File: config.mk
export PLATFORM = ihp-sg13g2
export DESIGN_NAME = traffic_light_monitor_flat
export DESIGN_NICKNAME = d
export VERILOG_FILES = /design/src/rtl/traffic_light_monitor_if.sv /design/src/rtl/traffic_light_monitor.sv /design/src/flat_wrapper.sv
export SDC_FILE = /design/constraint.sdc
export NUM_CORES = 1
export LEC_CHECK = 0
export ABC_AREA = 1
export CORE_UTILIZATION = 56
export CTS_CLUSTER_DIAMETER = 40
export CTS_CLUSTER_SIZE = 6
export DETAILED_ROUTE_END_ITERATION = 8
export DONT_BUFFER_PORTS = 1
export PLACE_DENSITY = 0.74
export SYNTH_ARGS = -nofsm -noshare
export SYNTH_HDL_FRONTEND = slang
export SYNTH_SLANG_ARGS = --single-unit
File: constraint.sdc
create_clock -name clk -period 1.2 [get_ports clk]
set_input_delay 0.24 -clock clk [delete_from_list [all_inputs] [get_ports clk]]
set_output_delay 0.24 -clock clk [all_outputs]
set_load 0.005 [all_outputs]
File: src/rtl/traffic_light_monitor_if.sv
// Light inputs and checker results shared between a traffic light controller
// environment and the traffic_light_monitor.
interface traffic_light_monitor_if #(
   parameter int unsigned CNT_W = 8
);
   logic             enable;
   logic             clear;
   logic             red;
   logic             yellow;
   logic             green;
   logic             err_pulse;
   logic             err_sticky;
   logic [1:0]       err_code;
   logic [CNT_W-1:0] cycle_count;
   logic [2:0]       phase;

   // Environment side: drives lights and controls, observes results
   modport master (
      output enable, clear, red, yellow, green,
      input  err_pulse, err_sticky, err_code, cycle_count, phase
   );

   // Monitor side
   modport slave (
      input  enable, clear, red, yellow, green,
      output err_pulse, err_sticky, err_code, cycle_count, phase
   );
endinterface

File: src/rtl/traffic_light_monitor.sv
// Passive checker for a RED -> GREEN -> YELLOW -> RED traffic light sequence.
// Flags one-hot, ordering and phase-duration violations and counts completed
// light cycles. All outputs are registered.
module traffic_light_monitor #(
   parameter int unsigned RED_LEN    = 3,
   parameter int unsigned GREEN_LEN  = 5,
   parameter int unsigned YELLOW_LEN = 2,
   parameter int unsigned CNT_W      = 8
) (
   input logic                              clk,
   input logic                              rstn,
   traffic_light_monitor_if.slave           mon
);

   localparam int unsigned MaxLen = (RED_LEN > GREEN_LEN) ?
                                    ((RED_LEN > YELLOW_LEN) ? RED_LEN : YELLOW_LEN) :
                                    ((GREEN_LEN > YELLOW_LEN) ? GREEN_LEN : YELLOW_LEN);
   // Counter must hold MaxLen + 1
   localparam int unsigned NW = $clog2(MaxLen + 2);

   localparam logic [1:0] CodeOnehot   = 2'd1;
   localparam logic [1:0] CodeOrder    = 2'd2;
   localparam logic [1:0] CodeDuration = 2'd3;

   typedef enum logic [2:0] {
      StIdle   = 3'd0,
      StRed    = 3'd1,
      StGreen  = 3'd2,
      StYellow = 3'd3,
      StSync   = 3'd4
   } state_e;

   state_e           state_q, state_d;
   logic [NW-1:0]    n_q, n_d;
   logic             prev_red_q;
   logic             err_pulse_q;
   logic             err_sticky_q;
   logic [1:0]       err_code_q;
   logic [CNT_W-1:0] cycle_count_q;

   logic             lights_off, multi, red_only, yellow_only, green_only;
   logic             own_on, succ_on;
   logic [NW-1:0]    own_len;
   state_e           succ_state;
   logic             err_any;
   logic [1:0]       err_code_d;
   logic             cyc_inc;

   assign lights_off  = ~(mon.red | mon.yellow | mon.green);
   assign multi       = (mon.red & mon.yellow) | (mon.red & mon.green) |
                        (mon.yellow & mon.green);
   assign red_only    = mon.red & ~mon.yellow & ~mon.green;
   assign yellow_only = mon.yellow & ~mon.red & ~mon.green;
   assign green_only  = mon.green & ~mon.red & ~mon.yellow;

   // Next-state, phase counter and violation classification for one sample
   always_comb begin
      state_d    = state_q;
      n_d        = n_q;
      err_any    = 1'b0;
      err_code_d = 2'd0;
      cyc_inc    = 1'b0;
      own_on     = 1'b0;
      succ_on    = 1'b0;
      own_len    = '0;
      succ_state = StIdle;

      unique case (state_q)
         StRed: begin
            own_on     = red_only;
            succ_on    = green_only;
            own_len    = NW'(RED_LEN);
            succ_state = StGreen;
         end
         StGreen: begin
            own_on     = green_only;
            succ_on    = yellow_only;
            own_len    = NW'(GREEN_LEN);
            succ_state = StYellow;
         end
         StYellow: begin
            own_on     = yellow_only;
            succ_on    = red_only;
            own_len    = NW'(YELLOW_LEN);
            succ_state = StRed;
         end
         default: ;
      endcase

      if (multi) begin
         // One-hot violation overrides every other check, in any state
         err_any    = 1'b1;
         err_code_d = CodeOnehot;
         state_d    = StSync;
         n_d        = '0;
      end else begin
         unique case (state_q)
            StIdle: begin
               if (red_only) begin
                  state_d = StRed;
                  n_d     = NW'(1);
               end else if (!lights_off) begin
                  err_any    = 1'b1;
                  err_code_d = CodeOrder;
                  state_d    = StSync;
                  n_d        = '0;
               end
            end
            StSync: begin
               if (lights_off) begin
                  state_d = StIdle;
                  n_d     = '0;
               end else if (red_only && !prev_red_q) begin
                  // Only a fresh rising red re-aligns the tracker
                  state_d = StRed;
                  n_d     = NW'(1);
               end
            end
            StRed, StGreen, StYellow: begin
               if (lights_off) begin
                  // Controller stopped: not a violation
                  state_d = StIdle;
                  n_d     = '0;
               end else if (own_on) begin
                  if (n_q == own_len) begin
                     err_any    = 1'b1;
                     err_code_d = CodeDuration;
                     state_d    = StSync;
                     n_d        = '0;
                  end else begin
                     n_d = n_q + NW'(1);
                  end
               end else if (succ_on) begin
                  if (n_q == own_len) begin
                     state_d = succ_state;
                     n_d     = NW'(1);
                     cyc_inc = (state_q == StYellow);
                  end else begin
                     err_any    = 1'b1;
                     err_code_d = CodeDuration;
                     state_d    = StSync;
                     n_d        = '0;
                  end
               end else begin
                  err_any    = 1'b1;
                  err_code_d = CodeOrder;
                  state_d    = StSync;
                  n_d        = '0;
               end
            end
            default: begin
               state_d = StIdle;
               n_d     = '0;
            end
         endcase
      end
   end

   // Tracker state only advances on enabled samples
   always_ff @(posedge clk or negedge rstn) begin
      if (!rstn) begin
         state_q    <= StIdle;
         n_q        <= '0;
         prev_red_q <= 1'b0;
      end else if (mon.enable) begin
         state_q    <= state_d;
         n_q        <= n_d;
         prev_red_q <= mon.red;
      end
   end

   // Error pulse, sticky flag and first-error code; clear beats a coincident error
   always_ff @(posedge clk or negedge rstn) begin
      if (!rstn) begin
         err_pulse_q  <= 1'b0;
         err_sticky_q <= 1'b0;
         err_code_q   <= 2'd0;
      end else begin
         err_pulse_q <= mon.enable & err_any;
         if (mon.clear) begin
            err_sticky_q <= 1'b0;
            err_code_q   <= 2'd0;
         end else if (mon.enable && err_any && !err_sticky_q) begin
            err_sticky_q <= 1'b1;
            err_code_q   <= err_code_d;
         end
      end
   end

   // Saturating count of completed RED-GREEN-YELLOW cycles
   always_ff @(posedge clk or negedge rstn) begin
      if (!rstn) begin
         cycle_count_q <= '0;
      end else if (mon.clear) begin
         cycle_count_q <= '0;
      end else if (mon.enable && cyc_inc && (cycle_count_q != '1)) begin
         cycle_count_q <= cycle_count_q + CNT_W'(1);
      end
   end

   assign mon.err_pulse   = err_pulse_q;
   assign mon.err_sticky  = err_sticky_q;
   assign mon.err_code    = err_code_q;
   assign mon.cycle_count = cycle_count_q;
   assign mon.phase       = state_q;

endmodule

File: src/flat_wrapper.sv
// flat-port wrapper written by rule: the top's interface ports become plain ports
module traffic_light_monitor_flat 
#(
   parameter int unsigned RED_LEN    = 3,
   parameter int unsigned GREEN_LEN  = 5,
   parameter int unsigned YELLOW_LEN = 2,
   parameter int unsigned CNT_W      = 8
)
  (clk, rstn, mon_enable, mon_clear, mon_red, mon_yellow, mon_green, mon_err_pulse, mon_err_sticky, mon_err_code, mon_cycle_count, mon_phase);
  traffic_light_monitor_if #(.CNT_W(CNT_W)) mon_i ();
  input logic clk;
  input logic rstn;
  input wire logic [$bits(mon_i.enable)-1:0] mon_enable;
  input wire logic [$bits(mon_i.clear)-1:0] mon_clear;
  input wire logic [$bits(mon_i.red)-1:0] mon_red;
  input wire logic [$bits(mon_i.yellow)-1:0] mon_yellow;
  input wire logic [$bits(mon_i.green)-1:0] mon_green;
  output wire logic [$bits(mon_i.err_pulse)-1:0] mon_err_pulse;
  output wire logic [$bits(mon_i.err_sticky)-1:0] mon_err_sticky;
  output wire logic [$bits(mon_i.err_code)-1:0] mon_err_code;
  output wire logic [$bits(mon_i.cycle_count)-1:0] mon_cycle_count;
  output wire logic [$bits(mon_i.phase)-1:0] mon_phase;
  assign mon_i.enable = mon_enable;
  assign mon_i.clear = mon_clear;
  assign mon_i.red = mon_red;
  assign mon_i.yellow = mon_yellow;
  assign mon_i.green = mon_green;
  assign mon_err_pulse = mon_i.err_pulse;
  assign mon_err_sticky = mon_i.err_sticky;
  assign mon_err_code = mon_i.err_code;
  assign mon_cycle_count = mon_i.cycle_count;
  assign mon_phase = mon_i.phase;
  traffic_light_monitor #(.RED_LEN(RED_LEN), .GREEN_LEN(GREEN_LEN), .YELLOW_LEN(YELLOW_LEN), .CNT_W(CNT_W)) u_core (.clk(clk), .rstn(rstn), .mon(mon_i));
endmodule
File: ihp-sg13g2_excerpts/config.mk
# Some lines of ihp-sg13g2/config.mk
# The design's config.mk overrides what is set with ?=.
export DONT_USE_CELLS += \
sg13g2_lgcp_1 \
sg13g2_sighold \
sg13g2_slgcp_1 \
sg13g2_dfrbp_2
export CORE_MARGIN ?= 17.5
export PLACE_DENSITY ?= 0.65
export MIN_ROUTING_LAYER    ?= Metal2
export MAX_ROUTING_LAYER    ?= Metal5
File: ihp-sg13g2_excerpts/tech.lef
# Some lines of ihp-sg13g2/lef/sg13g2_tech.lef
LAYER Metal1
  TYPE ROUTING ;
  DIRECTION HORIZONTAL ;
  PITCH 0.42 ;
  WIDTH 0.16 ;
END Metal1
LAYER Metal2
  TYPE ROUTING ;
  DIRECTION VERTICAL ;
  PITCH 0.48 ;
  WIDTH 0.20 ;
END Metal2
LAYER Metal3
  TYPE ROUTING ;
  DIRECTION HORIZONTAL ;
  PITCH 0.42 ;
  WIDTH 0.20 ;
END Metal3
LAYER Metal4
  TYPE ROUTING ;
  DIRECTION VERTICAL ;
  PITCH 0.48 ;
  WIDTH 0.20 ;
END Metal4
LAYER Metal5
  TYPE ROUTING ;
  DIRECTION HORIZONTAL ;
  PITCH 0.42 ;
  WIDTH 0.20 ;
END Metal5
# Some lines of ihp-sg13g2/lef/sg13g2_stdcell.lef
SITE CoreSite
  CLASS CORE ;
  SIZE 0.48 BY 3.78 ;
END CoreSite
File: ihp-sg13g2_excerpts/setRC.tcl
# Some lines of ihp-sg13g2/setRC.tcl
# kohm/um and pF/um, for estimates until the routed wires are extracted.
set_layer_rc -layer Metal2 -resistance 2.53519E-03 -capacitance 1.69121E-04
set_layer_rc -layer Metal3 -resistance 1.54329E-03 -capacitance 1.82832E-04
set_layer_rc -layer Metal4 -resistance 6.31424E-04 -capacitance 1.66454E-04
set_layer_rc -layer Metal5 -resistance 6.84051E-04 -capacitance 8.57431E-05
set_wire_rc -signal -resistance 2.07259E-03 -capacitance 1.73072E-04
set_wire_rc -clock -resistance 2.48603E-03 -capacitance 1.44812E-04
File: ihp-sg13g2_excerpts/cells.lib
/* Excerpt of the cell library that the flow read, with its values unchanged. Cells: for some kinds
   of gate, the type with the most instances after synthesis (run 1). Some cells of the worst setup
   path after layout (run 1) are included. Some of that path's arcs have their delay table, with
   only the index points near the path's slews and loads. The other tables are samples, cut to their
   first index points. Everything else is left out. */
/* ihp-sg13g2/lib/sg13g2_stdcell_typ_1p20V_25C.lib */
library (sg13g2_stdcell_typ_1p20V_25C) {
  delay_model : table_lookup;
  capacitive_load_unit (1,pf);
  leakage_power_unit : "1pW";
  time_unit : "1ns";
  voltage_unit : "1V";
  nom_temperature : 25;
  nom_voltage : 1.2;
  operating_conditions (sg13g2_stdcell_typ_1p20V_25C) {
    process : 1;
    temperature : 25;
    voltage : 1.2;
  }
  power_lut_template (POWER_7x7ds1) {
    variable_1 : input_transition_time;
    variable_2 : total_output_net_capacitance;
  }
  lu_table_template (TIMING_DELAY_7x7ds1) {
    variable_1 : input_net_transition;
    variable_2 : total_output_net_capacitance;
  }
  power_lut_template (passive_POWER_7x1ds1) {
    variable_1 : input_transition_time;
  }
  cell (sg13g2_a21oi_1) {
    area : 9.072;
    cell_leakage_power : 114.477;
    pin (Y) {
      direction : "output";
      function : "!((A1*A2)+B1)";
    }
    pin (A1) {
      direction : "input";
      capacitance : 0.00301392;
    }
    pin (A2) {
      direction : "input";
      capacitance : 0.00304949;
    }
    pin (B1) {
      direction : "input";
      capacitance : 0.00287829;
    }
  }
  cell (sg13g2_buf_2) {
    area : 9.072;
    pin (X) {
      direction : "output";
      function : "A";
      timing () {
        related_pin : "A";
        timing_sense : positive_unate;
        timing_type : combinational;
        cell_rise (TIMING_DELAY_7x7ds1) {
          index_1 ("0.0186, 0.0966, 0.174");
          index_2 ("0.001, 0.0468");
          values ( \
            "0.0560683, 0.126202", \
            "0.0935084, 0.164723", \
            "0.117733, 0.190429" \
          );
        }
      }
    }
    pin (A) {
      direction : "input";
      capacitance : 0.00261926;
    }
  }
  cell (sg13g2_dfrbpq_1) {
    area : 48.9888;
    cell_leakage_power : 510.516;
    pin (Q) {
      direction : "output";
      function : "IQ";
    }
    pin (CLK) {
      direction : "input";
      capacitance : 0.00276968;
      internal_power () {
        rise_power (passive_POWER_7x1ds1) {
          index_1 ("0.0186, 0.0966, 0.174");
          values ( \
            "0.0110468, 0.0106605, 0.0106869" \
          );
        }
      }
    }
    pin (D) {
      direction : "input";
      capacitance : 0.00141962;
    }
    pin (RESET_B) {
      direction : "input";
      capacitance : 0.00508666;
    }
    ff (IQ,IQN) {
      clear : "RESET_B'";
      clocked_on : "CLK";
      next_state : "D";
    }
  }
  cell (sg13g2_dfrbpq_2) {
    area : 50.8032;
    pin (Q) {
      direction : "output";
      function : "IQ";
      timing () {
        related_pin : "CLK";
        timing_sense : non_unate;
        timing_type : rising_edge;
        cell_fall (TIMING_DELAY_7x7ds1) {
          index_1 ("0.0186, 0.0966, 0.174");
          index_2 ("0.001, 0.0468, 0.078");
          values ( \
            "0.166796, 0.229169, 0.264228", \
            "0.204373, 0.266674, 0.301771", \
            "0.229688, 0.291984, 0.327085" \
          );
        }
      }
    }
    pin (CLK) {
      direction : "input";
      capacitance : 0.00277906;
    }
    pin (D) {
      direction : "input";
      capacitance : 0.00142328;
    }
    pin (RESET_B) {
      direction : "input";
      capacitance : 0.00513072;
    }
    ff (IQ,IQN) {
      clear : "RESET_B'";
      clocked_on : "CLK";
      next_state : "D";
    }
  }
  cell (sg13g2_inv_1) {
    area : 5.4432;
    cell_leakage_power : 63.0032;
    pin (Y) {
      direction : "output";
      function : "!(A)";
    }
    pin (A) {
      direction : "input";
      capacitance : 0.00286745;
    }
  }
  cell (sg13g2_inv_4) {
    area : 10.8864;
    pin (Y) {
      direction : "output";
      function : "!(A)";
      timing () {
        related_pin : "A";
        timing_sense : negative_unate;
        timing_type : combinational;
        cell_fall (TIMING_DELAY_7x7ds1) {
          index_1 ("0.0186, 0.0966, 0.174");
          index_2 ("0.001, 0.0936");
          values ( \
            "0.0162646, 0.0721143", \
            "0.0319803, 0.117677", \
            "0.0399339, 0.151627" \
          );
        }
      }
    }
    pin (A) {
      direction : "input";
      capacitance : 0.0112211;
    }
  }
  cell (sg13g2_nand2_1) {
    area : 7.2576;
    cell_leakage_power : 81.2456;
    pin (Y) {
      direction : "output";
      function : "!(A*B)";
      internal_power () {
        related_pin : "B";
        rise_power (POWER_7x7ds1) {
          index_1 ("0.0186, 0.0966");
          index_2 ("0.001, 0.0234");
          values ( \
            "0.00191815, 0.00206323", \
            "0.00176814, 0.00192937" \
          );
        }
      }
    }
    pin (A) {
      direction : "input";
      capacitance : 0.00288593;
    }
    pin (B) {
      direction : "input";
      capacitance : 0.00297812;
    }
  }
  cell (sg13g2_nand2_2) {
    area : 10.8864;
    pin (Y) {
      direction : "output";
      function : "!(A*B)";
      timing () {
        related_pin : "A";
        timing_sense : negative_unate;
        timing_type : combinational;
        cell_rise (TIMING_DELAY_7x7ds1) {
          index_1 ("0.0186, 0.0966, 0.174");
          index_2 ("0.001, 0.0468");
          values ( \
            "0.0204448, 0.0866931", \
            "0.0389719, 0.129352", \
            "0.0479238, 0.162963" \
          );
        }
      }
    }
    pin (A) {
      direction : "input";
      capacitance : 0.00559162;
    }
    pin (B) {
      direction : "input";
      capacitance : 0.00571313;
    }
  }
  cell (sg13g2_nor2_1) {
    area : 7.2576;
    cell_leakage_power : 82.9235;
    pin (Y) {
      direction : "output";
      function : "!(A+B)";
    }
    pin (A) {
      direction : "input";
      capacitance : 0.00304068;
    }
    pin (B) {
      direction : "input";
      capacitance : 0.00291906;
    }
  }
  cell (sg13g2_nor2_2) {
    area : 10.8864;
    pin (Y) {
      direction : "output";
      function : "!(A+B)";
      timing () {
        related_pin : "B";
        timing_sense : negative_unate;
        timing_type : combinational;
        cell_rise (TIMING_DELAY_7x7ds1) {
          index_1 ("0.0186, 0.0966");
          index_2 ("0.001, 0.0234");
          values ( \
            "0.0310609, 0.0993172", \
            "0.0515849, 0.133242" \
          );
        }
      }
    }
    pin (A) {
      direction : "input";
      capacitance : 0.00580332;
    }
    pin (B) {
      direction : "input";
      capacitance : 0.00560432;
    }
  }
}
# Yosys cells after proc, flatten, opt, wreduce, memory -nomap -nowiden
# Index checks and enable logic that the tools add are counted.
word_totals:
  inputBits: 7
  wordCells: 102
  out_inout_bits: 15
  reg_bits: 19
classes:
  n_mux: 54
  n_bitwise: 17
  n_eq_ne: 9
  reduce_logical: 13
  add_sub_neg: 2
op_table:
  columns: ["cell", "count"]
  rows:
  - ["$mux W3", 16]
  - ["$pmux W3 S3", 3]
  - ["$mux W2", 10]
  - ["$mux W1", 18]
  - ["$mux W8", 2]
  - ["$and A1 B1 Y1", 10]
  - ["$add A8 B1 Y8 const B", 1]
  - ["$ne A8 B8 Y1 const B", 1]
  - ["$eq A3 B2 Y1 const B", 2]
  - ["$pmux W1 S3", 2]
  - ["$pmux W2 S3", 1]
  - ["$logic_and A1 B1 Y1", 5]
  - ["$ne A5 B4 Y1 const B", 1]
  - ["$ne A4 B1 Y1 const B", 1]
  - ["$ne A4 B3 Y1 const B", 1]
  - ["$or A1 B1 Y1", 4]
  - ["$pmux W2 S2", 1]
  - ["$reduce_and A4 Y1", 1]
  - ["$reduce_bool A2 Y1", 2]
  - ["$add A3 B1 Y3 const B", 1]
  - ["$eq A3 B1 Y1 const B", 1]
  - ["$eq A3 B3 Y1", 1]
  - ["$eq A3 B3 Y1 const B", 1]
  - ["$logic_not A3 Y1", 1]
  - ["other kinds (5)", 8]

# Longest topological paths before layout
# Gate-level depths: netlist (run 1).
depth:
  word_depth: 13
  depth_mapped: 13
  ltp_nobuf: 13

# Least setup slack after synthesis (run 1)
# Ideal clock, no wire load.
synth_path:
  path_kind: "register -> register"
  startpoint: "register u_core.state_q[2] (netlist: u_core.mon.phase[2])"
  endpoint: "register u_core.err_code_q[0] (netlist: u_core.mon.err_code[0])"
  setup_time_ns: 0.118
  t_arrival_ns: 1.070
  slack_ns: 0.011
  path_buffers: 0
  required_ns: 1.082
  stages_incl_launch_ff: 12
  synth_period_minus_slack_ns: 1.189
  path_cell_list: "dfrbpq_1 -> inv_8 -> nand2_1 -> xnor2_1 -> nand2_1 -> nor2_2 -> inv_2 -> a21oi_2 -> nand3_1 -> nand2_2 -> nand2_1 -> nand2_1"
synth_via:
  elab_chain_cells: 12
  elab_cells_between_ends: 28
  classes_between: "eq/ne (4); mux (19); reduce/logical (5)"
synth_lines:
  columns: ["element", "line_no", "source"]
  rows:
  - ["start: declaration", "traffic_light_monitor.sv:33", "state_e state_q, state_d;"]
  - ["start signal: assignment", "traffic_light_monitor.sv:162", "state_q <= StIdle;"]
  - ["start signal: assignment", "traffic_light_monitor.sv:166", "state_q <= state_d;"]
  - ["$eq A3 B2 Y1 / $eq A3 B1 Y1 (equally long branches)", "traffic_light_monitor.sv:68, traffic_light_monitor.sv:97", null]
  - ["$pmux W3 S3", "traffic_light_monitor.sv:68", "unique case (state_q)"]
  - ["$eq A3 B3 Y1", "traffic_light_monitor.sv:125, traffic_light_monitor.sv:134", null]
  - ["$mux W1", "traffic_light_monitor.sv:134", "if (n_q == own_len) begin"]
  - ["$mux W1", "traffic_light_monitor.sv:133", "end else if (succ_on) begin"]
  - ["$mux W1", "traffic_light_monitor.sv:124", "end else if (own_on) begin"]
  - ["$mux W1", "traffic_light_monitor.sv:120", "if (lights_off) begin"]
  - ["$pmux W1 S2", "traffic_light_monitor.sv:97", "unique case (state_q)"]
  - ["$mux W1", "traffic_light_monitor.sv:90", "if (multi) begin"]
  - ["$logic_and A1 B1 Y1 (2 in a row)", "traffic_light_monitor.sv:183", "end else if (mon.enable && err_any && !err_sticky_q) begin"]
  - ["$reduce_bool A2 Y1 (no line)", null, null]
  - ["end signal: assignment", "traffic_light_monitor.sv:185", "err_code_q <= err_code_d;"]
  - ["end: declaration", "traffic_light_monitor.sv:38", "logic [1:0] err_code_q;"]
# Parallel ways exist; a longest one is shown, timed or not. The select of a mux whose other input is x is not followed.
# A chain may end at the register's enable or synchronous reset.

# Final worst setup path (run 1)
# Ends and elaborated chain as after synthesis.

# Use of the excerpt's cells after synthesis (run 1)
synth_cells_by_type:
  columns: ["lib_cell", "count", "total_area_um2"]
  rows:
  - ["nand2_1", 30, 217.7]
  - ["inv_1", 29, 157.9]
  - ["dfrbpq_1", 19, 930.8]
  - ["a21oi_1", 16, 145.2]
  - ["nor2_1", 12, 87.1]
  - ["nand2_2", 9, 98.0]
  - ["nor2_2", 4, 43.5]
  - ["inv_4", 1, 10.9]
  - ["buf_2", 1, 9.1]
  - ["types not in the excerpt (12)", 52, 504.4]
  - ["all cells", 173, 2204.5]

# Worst setup path after layout (run 1), arc by arc
# Extracted parasitics: loads include the wires, and delays are computed at the effective capacitance, not at the whole load.
layout_launch:
  path_kind: "register -> register"
  launch_clk_at_ns: 0.1907
layout_path_arcs:
  columns: ["lib_cell", "arc", "edges", "wire_delay_in_ns", "input_transition_ns", "fanout", "output_load_pF", "cell_delay_ns"]
  rows:
  - ["dfrbpq_2", "CLK -> Q", "rise -> fall", 0.0000, 0.0561, 2, 0.0276, 0.2209]
  - ["buf_2", "A -> X", "fall -> fall", 0.0001, 0.0547, 2, 0.0083, 0.0877]
  - ["nor2_2", "B -> Y", "fall -> rise", 0.0000, 0.0267, 2, 0.0122, 0.0681]
  - ["nand3_1", "B -> Y", "rise -> fall", 0.0002, 0.0668, 1, 0.0059, 0.1002]
  - ["nand2_1", "A -> Y", "fall -> rise", 0.0000, 0.0747, 1, 0.0070, 0.0590]
  - ["nand2_2", "A -> Y", "rise -> fall", 0.0001, 0.0471, 1, 0.0069, 0.0494]
  - ["nor2_2", "A -> Y", "fall -> rise", 0.0001, 0.0391, 2, 0.0124, 0.0804]
  - ["buf_2", "A -> X", "rise -> rise", 0.0002, 0.0692, 2, 0.0168, 0.1048]
  - ["inv_4", "A -> Y", "rise -> fall", 0.0001, 0.0458, 3, 0.0216, 0.0364]
  - ["a21oi_2", "A1 -> Y", "fall -> rise", 0.0001, 0.0262, 3, 0.0146, 0.0856]
  - ["nand3_1", "A -> Y", "rise -> fall", 0.0002, 0.0918, 3, 0.0169, 0.1719]
  - ["nand2_2", "A -> Y", "fall -> rise", 0.0001, 0.1632, 2, 0.0139, 0.0780]
  - ["nand2_2", "A -> Y", "rise -> fall", 0.0001, 0.0613, 1, 0.0055, 0.0502]
  - ["nand2_1", "A -> Y", "fall -> rise", 0.0001, 0.0360, 1, 0.0036, 0.0355]
layout_capture:
  t_arrival_ns: 1.4200
  required_ns: 1.2680
  slack_ns: -0.1521

==> results.py, run 1 <==
metrics = {
    "drt": {
        "dr_wl_metal3_mm": 2.211,
        "ant_nets": 0,
        "vias_per_cell": 5.969,
        "drcViolationCount": 0,
        "drt_first_pass_iters": 4,
        "drt-initial-drc-count": 122,
        "wl_metal4_um": 294,
        "avgRoutedWirePerCell_um": 22.06,
        "vias": 1367,
        "metal2_length_mm": 2.546,
        "drt-total-wl_mm": 5.052,
    },
    "cts": {
        "cts_sinks": 19,
        "cts_tree": "done",
        "h-tree-depth": 2,
        "clockBufferDepth": 2,
        "ctsHoldBuffers": 0,
        "numCtsBuffers": 5,
        "insertion_delay_ns": 0.20,
        "clk_root_buffer_cell": "buf_2",
        "clkTransAtPathRegs_ns": 0.06,
    },
    "global_routing": {
        "grt_max_degree": 20,
        "grtUsageTotal_pct": 7.143,
        "grt_overflow": 0,
        "grt_antenna_before_repair": 0,
        "grt_pass1_vias": 1287,
        "grt_pass1_wl_mm": 7.524,
    },
    "status": {
        "violations": "setup timing",
        "status": "complete, but fails checks",
    },
    "die": {
        "core_area_sq_um": 3774,
        "num_io_pins": 22,
        "core.rowCount": 16,
        "dieArea_sq_um": 9553,
        "die_y_um": 97.74,
        "tap_cells": 0,
        "die_w_um": 97.74,
        "start_util_pct": 58.41,
    },
    "finish": {
        "drive_gt1_share_pct": 27.51,
        "layout.cells.most_common": "buf_1",
        "area_growth_syn_to_layout_pct": 27.16,
        "nets": 237,
        "num_antenna_cells": 0,
        "finalNonFillerCells": 229,
        "final_cell_mix": "buf_1 (42), inv_1 (29), nand3_1 (24), nand2_2 (21), nand2_1 (18)",
    },
    "timing": {
        "fin_crit_sh_pct": 112.7,
        "max_freq_mhz": 739.6,
        "fin_skew_ns": 0.01279,
        "timing.final.ws_setup_ns": -0.1521,
        "rsz0062_at_grt": "true",
        "finalSetupViolCount": 17,
        "tns_ns": -1.514,
        "drv_fanout": 0,
        "tightestPinTransition_ns": 0.2070,
        "final_hold_viol_count": 0,
        "maxSlewHeadroom_pct": 91.74,
        "maxSlewViolCount": 0,
        "period_needed_ns": 1.352,
    },
    "yosys": {
        "synth.avg_cell_area_sq_um": 12.74,
        "ys_warn_count": 1,
        "seq_area_frac_synth_pct": 42.22,
        "synthesis.nets": 180,
        "synth_seq_cells": 19,
        "synth_cell_types": 21,
        "syn_area_sq_um": 2204,
        "synthesis.instances": 173,
    },
    "power": {
        "leakagePower_nw": 77.81,
        "ir_drop_mv": 7.964,
        "power_density_nw_per_um2": 691.3,
        "finalPower_mw": 1.938,
    },
    "flow_run": {
        "drv_cap": 0,
    },
    "place": {
        "gp_congestion": 0.4729,
        "hpwl_mm": 3.363,
        "port_buffers": 0,
        "dp_cells": 201,
    },
    "hold_path": {
        "hold_path.class": "input port to flip-flop",
        "min_from": "mon_clear",
    },
    "setup_path": {
        "setup.worst_path.start": "u_core.mon.phase[2]$_DFFE_PN0P_",
        "worstSetupPathType": "flip-flop to flip-flop",
        "critPathLaunchType": "flip-flop",
        "r2r_start": "u_core.mon.phase[2]$_DFFE_PN0P_",
        "crit_path_max_fanout": 3,
        "worstPathArrival_ns": 1.42,
        "crit_required_ns": 1.27,
        "end_kind": "flip-flop",
    },
}
-- synthesized netlist by cell type (all sizes together) --
master / n / area [sq um]
nor2: 16 / 130.6
nand2: 39 / 315.7
nor2b: 2 / 21.77
dfrbpq: 19 / 930.8
a21oi: 17 / 159.7
inv: 33 / 201.4
buf: 2 / 16.33
o21ai: 9 / 81.65
xnor2: 1 / 14.52
and2: 1 / 9.072
nor3: 10 / 105.2
nand3: 24 / 217.7
-- sequential cells by signal, summed over array words and instances (netlist names) --
signal	count
u_core.mon.cycle_count	8
u_core.mon.phase	3
u_core.n_q	3
u_core.mon.err_code	2
u_core.mon.err_pulse	1
u_core.mon.err_sticky	1
u_core.prev_red_q	1
-- stage by stage --
stage	cell area, sq um	setup WS [ns]	util [%]	hold WS, ns
6_report	2803	-0.1521	74.28	0.08756
2_1_floorplan	2205	0.01148	-	0.2644
4_1_cts	2537	-0.06787	67.21	0.09025
3_3_place_gp	2410	-0.05846	63.85	0.2761
5_1_grt	2803	-0.2538	74.28	0.06308
3_5_place_dp	2410	-0.1041	63.85	0.2813
-- cell type report --
type | instances | area [sq um]
clock inverter | 1 | 5.443
timing repair buffer | 52 | 451.8
inverter | 33 | 210.5
sequential | 19 | 936.2
fill | 170 | 970.7
multi-input combinational | 119 | 1154
clock buffer | 5 | 45.36
-- metal layers --
metal | track usage (%) | vias up | share of wire, %
Metal1 | - | 681 | -
Metal2 | 18.02 | 631 | 50
Metal3 | 11.23 | 55 | 44
Metal5 | 0 | - | 0
Metal4 | 0.2095 | 0 | 5.8
-- critical path, stage by stage (launching register included) --
cell and delay, ns:
dfrbpq_2 0.22, buf_2 0.09, nor2_2 0.07, nand3_1 0.10, nand2_1 0.06, nand2_2 0.05, nor2_2 0.08, buf_2 0.10
inv_4 0.04, a21oi_2 0.09, nand3_1 0.17, nand2_2 0.08, nand2_2 0.05, nand2_1 0.04
-- final timing paths --
check                                                      to  slack (ns)  depth (start not counted)
max                        u_core.mon.err_code[0]$_DFFE_PN0P_       -0.15                         13
min                         u_core.mon.err_sticky$_DFFE_PN0P_        0.09                          1
max reg2reg                u_core.mon.err_code[0]$_DFFE_PN0P_       -0.15                         13
min reg2reg                     u_core.prev_red_q$_DFFE_PN0P_        0.31                          2
max in group asynchronous  u_core.mon.err_code[1]$_DFFE_PN0P_        1.03                          0
min in group asynchronous   u_core.mon.err_sticky$_DFFE_PN0P_        0.14                          0
-- cell families (layout without fill, tap and decap cells) --
family,count (synthesis),in the layout,synth area share (%)
AO/OA/AOI/OAI,26,26,10.95
XOR/XNOR,1,1,0.6584
buffers and inverters,35,91,9.877
flip-flops,19,19,42.22
AND/OR/NAND/NOR,92,92,36.30
-- power by group --
group          switching, mW  internal (mW)  total [mW]
sequential            0.0542          0.984        1.04
clock                  0.137         0.0854       0.223
combinational          0.378          0.299       0.677
total                  0.569           1.37        1.94
-- repair_timing --
action / CTS / global route
cloned: 0 / 0
hold endpoints to repair: 0 / 0
setup buffers: 7 / 15
gates resized for setup: 9 / 26
pin swaps: 7 / 20
setup endpoints to repair: 16 / 18
No activity file was read; power rests on OpenSTA's default activity.
==> run 2, diff against run 1 <==
--- a/config.mk
+++ b/config.mk
@@ -6,12 +6,15 @@
 export NUM_CORES = 1
 export LEC_CHECK = 0
 export ABC_AREA = 1
-export CORE_UTILIZATION = 56
+export CELL_PAD_IN_SITES_DETAIL_PLACEMENT = 1
+export CELL_PAD_IN_SITES_GLOBAL_PLACEMENT = 1
+export CORE_UTILIZATION = 42
 export CTS_CLUSTER_DIAMETER = 40
 export CTS_CLUSTER_SIZE = 6
 export DETAILED_ROUTE_END_ITERATION = 8
 export DONT_BUFFER_PORTS = 1
-export PLACE_DENSITY = 0.74
+export PLACE_DENSITY = 0.73
+export SLEW_MARGIN = 20
 export SYNTH_ARGS = -nofsm -noshare
 export SYNTH_HDL_FRONTEND = slang
 export SYNTH_SLANG_ARGS = --single-unit
==> results.py, run 2 (synthesized netlist as in run 1, its figures left out) <==
metrics = {
    "cts": {
        "cts_tree": "done",
        "clockBufferDepth": 2,
        "ctsHoldBuffers": 0,
        "h-tree-depth": 2,
        "insertion_delay_ns": 0.20,
        "clkTransAtPathRegs_ns": 0.04,
        "numCtsBuffers": 5,
        "clk_root_buffer_cell": "buf_4",
        "cts_sinks": 19,
    },
    "setup_path": {
        "cpPeakStageDelay_ns": 0.22,
        "slowest_stage": "dfrbpq_2",
        "critPathLaunchType": "flip-flop",
        "critPathMostFrequentCell": "nand2_2",
        "crit_required_ns": 1.27,
        "path_cells": "inv_8, nand3_1, buf_4, nand2_2, nand2_2, nand2_2, nor2_2, buf_2, inv_2, a21oi_2, nand3_1, nand2_2, nand2_2, nand2_2",
        "worstSetupPathType": "flip-flop to flip-flop",
        "worstPathArrival_ns": 1.41,
        "end_kind": "flip-flop",
        "crit_path_max_fanout": 4,
        "reg2reg_setup_slack_ns": -0.14,
    },
    "timing": {
        "drv_fanout": 0,
        "fin_hold_ws_ns": 0.09666,
        "maxSlewViolCount": 0,
        "fin_crit_sh_pct": 111.9,
        "max_freq_mhz": 744.6,
        "tns_ns": -1.524,
        "finalSetupViolCount": 18,
        "maxSlewHeadroom_pct": 91.25,
        "period_needed_ns": 1.343,
        "rsz0062_at_grt": "true",
        "tightestPinTransition_ns": 0.2193,
        "timing.final.ws_setup_ns": -0.1430,
        "final_hold_viol_count": 0,
        "fin_skew_ns": 0.01373,
    },
    "finish": {
        "largest_register_ffs": 8,
        "area_growth_syn_to_layout_pct": 29.05,
        "fill_cells": 370,
        "num_antenna_cells": 0,
        "drive_gt1_share_pct": 28.82,
        "layout.cells.most_common": "buf_1",
        "final_cell_mix": "buf_1 (37), inv_1 (28), nand3_1 (24), nand2_2 (20), nand2_1 (19)",
        "nets": 237,
    },
    "global_routing": {
        "grtUsageTotal_pct": 6.701,
        "grt_antenna_before_repair": 0,
        "grt_pass1_wl_mm": 8.308,
        "grt_overflow": 0,
        "grt_max_degree": 20,
        "grt_pass1_vias": 1362,
    },
    "drt": {
        "highest_layer": "Metal4",
        "wl_metal4_um": 263,
        "drt-initial-drc-count": 80,
        "drt-total-wl_mm": 5.664,
        "drcViolationCount": 0,
        "vias_per_cell": 5.638,
        "dr_wl_metal3_mm": 2.432,
        "ant_nets": 0,
        "vias": 1291,
        "drt_first_pass_iters": 4,
        "avgRoutedWirePerCell_um": 24.73,
        "metal2_length_mm": 2.968,
    },
    "flow_run": {
        "drv_cap": 0,
    },
    "die": {
        "num_io_pins": 22,
        "tap_cells": 0,
        "dieArea_sq_um": 11550,
        "core.rowCount": 18,
        "core_area_sq_um": 4899,
        "die_w_um": 107.5,
        "die_y_um": 107.5,
        "start_util_pct": 45.00,
    },
    "place": {
        "gp_congestion": 0.4794,
        "port_buffers": 0,
        "hpwl_mm": 3.959,
    },
    "hold_path": {
        "hold_path.class": "input port to flip-flop",
    },
    "status": {
        "violations": "setup timing",
        "status": "complete, but fails checks",
    },
    "power": {
        "leakagePower_nw": 114.0,
        "finalPower_mw": 2.026,
        "power_density_nw_per_um2": 712.0,
        "ir_drop_mv": 8.406,
    },
}
run 2: cell types whose count changed in the layout (fill, tap and decap cells not counted), moves of 2 or more:
cell / before / now
buf_8: 1 / 4
nor2_1: 7 / 9
buf_1: 42 / 37
nor2_2: 9 / 7
buf_4: 1 / 7
buf_2: 12 / 9
run 2: through the flow:
stage / area, sq um / util [%] / std cells / worst slack [ns]
after floorplan: 2205 / - / 173 / 0.01148
after global placement: 2466 / 50.33 / 207 / -0.07356
after detailed placement: 2466 / 50.33 / 207 / -0.2230
after CTS: 2662 / 54.33 / 219 / -0.1323
after global routing: 2845 / 58.07 / 229 / -0.2653
final: 2845 / 58.07 / 229 / -0.1430
run 2: worst paths after layout:
path,to,start,depth (start not counted)
setup reg to reg,u_core.mon.err_code[0]$_DFFE_PN0P_,u_core.mon.phase[2]$_DFFE_PN0P_,14
hold reg to reg,u_core.prev_red_q$_DFFE_PN0P_,u_core.prev_red_q$_DFFE_PN0P_,2
setup / recovery,u_core.mon.err_code[0]$_DFFE_PN0P_,u_core.mon.phase[2]$_DFFE_PN0P_,14
hold / removal,u_core.mon.err_sticky$_DFFE_PN0P_,mon_clear,1
min in group asynchronous,u_core.mon.phase[1]$_DFFE_PN0P_,rstn,0
max in group asynchronous,u_core.mon.cycle_count[2]$_DFFE_PN0P_,rstn,0
run 2: layout make-up:
class / count / area (sq um) / area share, %
sequential: 19 / 936.2 / 32.91
clock inverter: 1 / 5.443 / 0.1913
timing repair buffer: 52 / 473.6 / 16.65
inverter: 33 / 212.3 / 7.462
clock buffer: 5 / 72.58 / 2.551
multi-input combinational: 119 / 1145 / 40.24
run 2: critical path: cells and delay by family, from the launching register on:
kind / cells / cell delay [ns]
AO/OA/AOI/OAI: 1 / 0.09
flip-flops: 1 / 0.22
buffers and inverters: 4 / 0.28
AND/OR/NAND/NOR: 9 / 0.63
run 2: power breakdown:
part	switching, mW	internal (mW)	total [mW]
Clock	0.158	0.156	0.314
Sequential	0.0611	0.988	1.05
Combinational	0.382	0.280	0.662
run 2: repair_timing:
action	CTS	global route
setup buffers	6	10
gates resized for setup	17	23
hold endpoints to repair	0	0
setup endpoints to repair	18	18
pin swaps	10	5
run 2: per-layer routing:
layer   global-route usage (%)  up-vias
Metal5                       0        -
Metal4                  0.5963        0
Metal3                   11.03       33
Metal2                   15.80      577
Metal1                       -      681
==> run 3, diff against run 2 <==
--- a/config.mk
+++ b/config.mk
@@ -6,7 +6,7 @@
 export NUM_CORES = 1
 export LEC_CHECK = 0
 export ABC_AREA = 1
-export CELL_PAD_IN_SITES_DETAIL_PLACEMENT = 1
+export CELL_PAD_IN_SITES_DETAIL_PLACEMENT = 0
 export CELL_PAD_IN_SITES_GLOBAL_PLACEMENT = 1
 export CORE_UTILIZATION = 42
 export CTS_CLUSTER_DIAMETER = 40
==> results.py, run 3 (synthesized netlist as in run 1, its figures left out) <==
metrics = {
    "setup_path": {
        "critPathMostFrequentCell": "nand2_2",
        "cp.buffers_inverters": 2,
        "slowest_stage": "dfrbpq_2",
        "crit_family": "simple AND/OR/NAND/NOR gates",
        "reg2reg_setup_slack_ns": -0.11,
        "critPathLaunchType": "flip-flop",
        "worstPathArrival_ns": 1.37,
        "end_kind": "flip-flop",
        "path_cells": "inv_4, nand3_1, buf_4, nand3_1, nand2_2, nor2_2, nand2_2, nor3_2, nand2_2, nand2_2, nand3_1, nand2_1",
        "crit_required_ns": 1.27,
        "crit_path_max_fanout": 4,
        "worstSetupPathType": "flip-flop to flip-flop",
        "cpPeakStageDelay_ns": 0.21,
    },
    "global_routing": {
        "grt_pass1_vias": 1272,
        "grt_overflow": 0,
        "grt_max_degree": 20,
        "grt_pass1_wl_mm": 7.416,
        "grt_antenna_before_repair": 0,
        "metal3_usage_pct": 10.64,
        "grtUsageTotal_pct": 5.887,
        "use_metal4_pct": 0,
        "metal2_usage_pct": 13.16,
        "top_usage_layer": "Metal2",
    },
    "timing": {
        "period_needed_ns": 1.310,
        "rsz0062_at_grt": "true",
        "maxSlewHeadroom_pct": 92.10,
        "maxSlewViolCount": 0,
        "fin_skew_ns": 0.01228,
        "finalSetupViolCount": 17,
        "fin_hold_ws_ns": 0.1014,
        "max_freq_mhz": 763.5,
        "timing.final.ws_setup_ns": -0.1098,
        "fin_crit_sh_pct": 109.2,
        "tightestPinTransition_ns": 0.1982,
        "final_hold_viol_count": 0,
        "drv_fanout": 0,
    },
    "cts": {
        "ctsHoldBuffers": 0,
        "cts_sinks": 19,
        "clockBufferDepth": 2,
        "numCtsBuffers": 5,
        "clk_root_buffer_cell": "buf_4",
        "cts_tree": "done",
        "insertion_delay_ns": 0.19,
        "clkTransAtPathRegs_ns": 0.05,
        "h-tree-depth": 2,
    },
    "place": {
        "hpwl_mm": 3.389,
        "gp_congestion": 0.4794,
        "port_buffers": 0,
        "place_area_sq_um": 2466,
    },
    "drt": {
        "drt-initial-drc-count": 80,
        "drt_first_pass_iters": 4,
        "avgRoutedWirePerCell_um": 20.38,
        "vias": 1244,
        "ant_nets": 0,
        "vias_per_cell": 5.529,
        "drt-total-wl_mm": 4.585,
        "drcViolationCount": 0,
    },
    "power": {
        "finalPower_mw": 1.931,
        "ir_drop_mv": 12.15,
        "leakagePower_nw": 140.1,
        "power_density_nw_per_um2": 706.5,
    },
    "finish": {
        "layout.cells.most_common": "buf_1",
        "seqCellArea_sq_um": 934.4,
        "final_cell_mix": "buf_1 (37), inv_1 (28), nand3_1 (24), nand2_1 (24), dfrbpq_1 (17)",
        "largest_register_ffs": 8,
        "final_cell_area_sq_um": 2732,
        "num_antenna_cells": 0,
        "nets": 233,
        "area_growth_syn_to_layout_pct": 23.95,
        "fill_cells": 317,
        "multi_input_comb_area_sq_um": 1121,
        "drive_gt1_share_pct": 24.44,
    },
    "die": {
        "num_io_pins": 22,
        "dieArea_sq_um": 11550,
        "start_util_pct": 45.00,
        "core.rowCount": 18,
        "tap_cells": 0,
        "die_w_um": 107.5,
        "core_area_sq_um": 4899,
        "die_y_um": 107.5,
    },
    "status": {
        "status": "complete, but fails checks",
        "violations": "setup timing",
    },
    "flow_run": {
        "drv_cap": 0,
    },
    "hold_path": {
        "hold_path.class": "input port to flip-flop",
    },
}
## run 3: per-stage QoR
step           utilization, %  setup WS, ns  setup TNS, ns  instances
2_1_floorplan               -       0.01148              0        173
3_3_place_gp            50.33      -0.07356        -0.3005        207
3_5_place_dp            50.33       -0.1238        -0.8959        207
4_1_cts                 53.52      -0.07165        -0.4767        219
5_1_grt                 55.78       -0.2335         -3.169        225
6_report                55.78       -0.1098         -1.079        225
## run 3: routing by layer
metal	up-vias	wire (um)
Metal1	677	-
Metal2	537	2237
Metal3	28	2185
Metal4	2	137
Metal5	-	25
## run 3: repair_timing
action / CTS / global route
endpoints found under the setup margin: 17 / 18
setup buffers: 6 / 6
gates resized for setup: 11 / 13
pin swaps: 5 / 7
## run 3: worst reg2reg max path, delay by kind of cell (launching register included)
kind / cells / stage delay, ns
AND/OR/NAND/NOR: 10 / 0.82
buffers and inverters: 2 / 0.14
flip-flops: 1 / 0.21
## run 3: path summary, 6_finish.rpt
check                                           startpoint                                    end  cells after the start
setup / recovery           u_core.mon.phase[0]$_DFFE_PN0P_  u_core.mon.cycle_count[2]$_DFFE_PN0P_                     12
max in group asynchronous                             rstn     u_core.mon.err_code[1]$_DFFE_PN0P_                      0
min in group asynchronous                             rstn        u_core.mon.phase[0]$_DFFE_PN0P_                      0
hold reg to reg                  u_core.n_q[1]$_DFFE_PN0P_              u_core.n_q[1]$_DFFE_PN0P_                      2
setup reg to reg           u_core.mon.phase[0]$_DFFE_PN0P_  u_core.mon.cycle_count[2]$_DFFE_PN0P_                     12
hold / removal                                   mon_clear      u_core.mon.err_sticky$_DFFE_PN0P_                      1
## run 3: layout make-up
type	instances	area share, %
multi-input cells	119	41.04
flip-flops and latches	19	34.20
clock buffers	5	2.656
repair buffers	48	14.41
inverters	33	7.503
clock inverters	1	0.1992
## run 3: power breakdown
group	switching [mW]	internal [mW]	total, mW
combinational	0.327	0.247	0.574
clock	0.151	0.156	0.307
sequential	0.0609	0.988	1.05
total	0.539	1.39	1.93
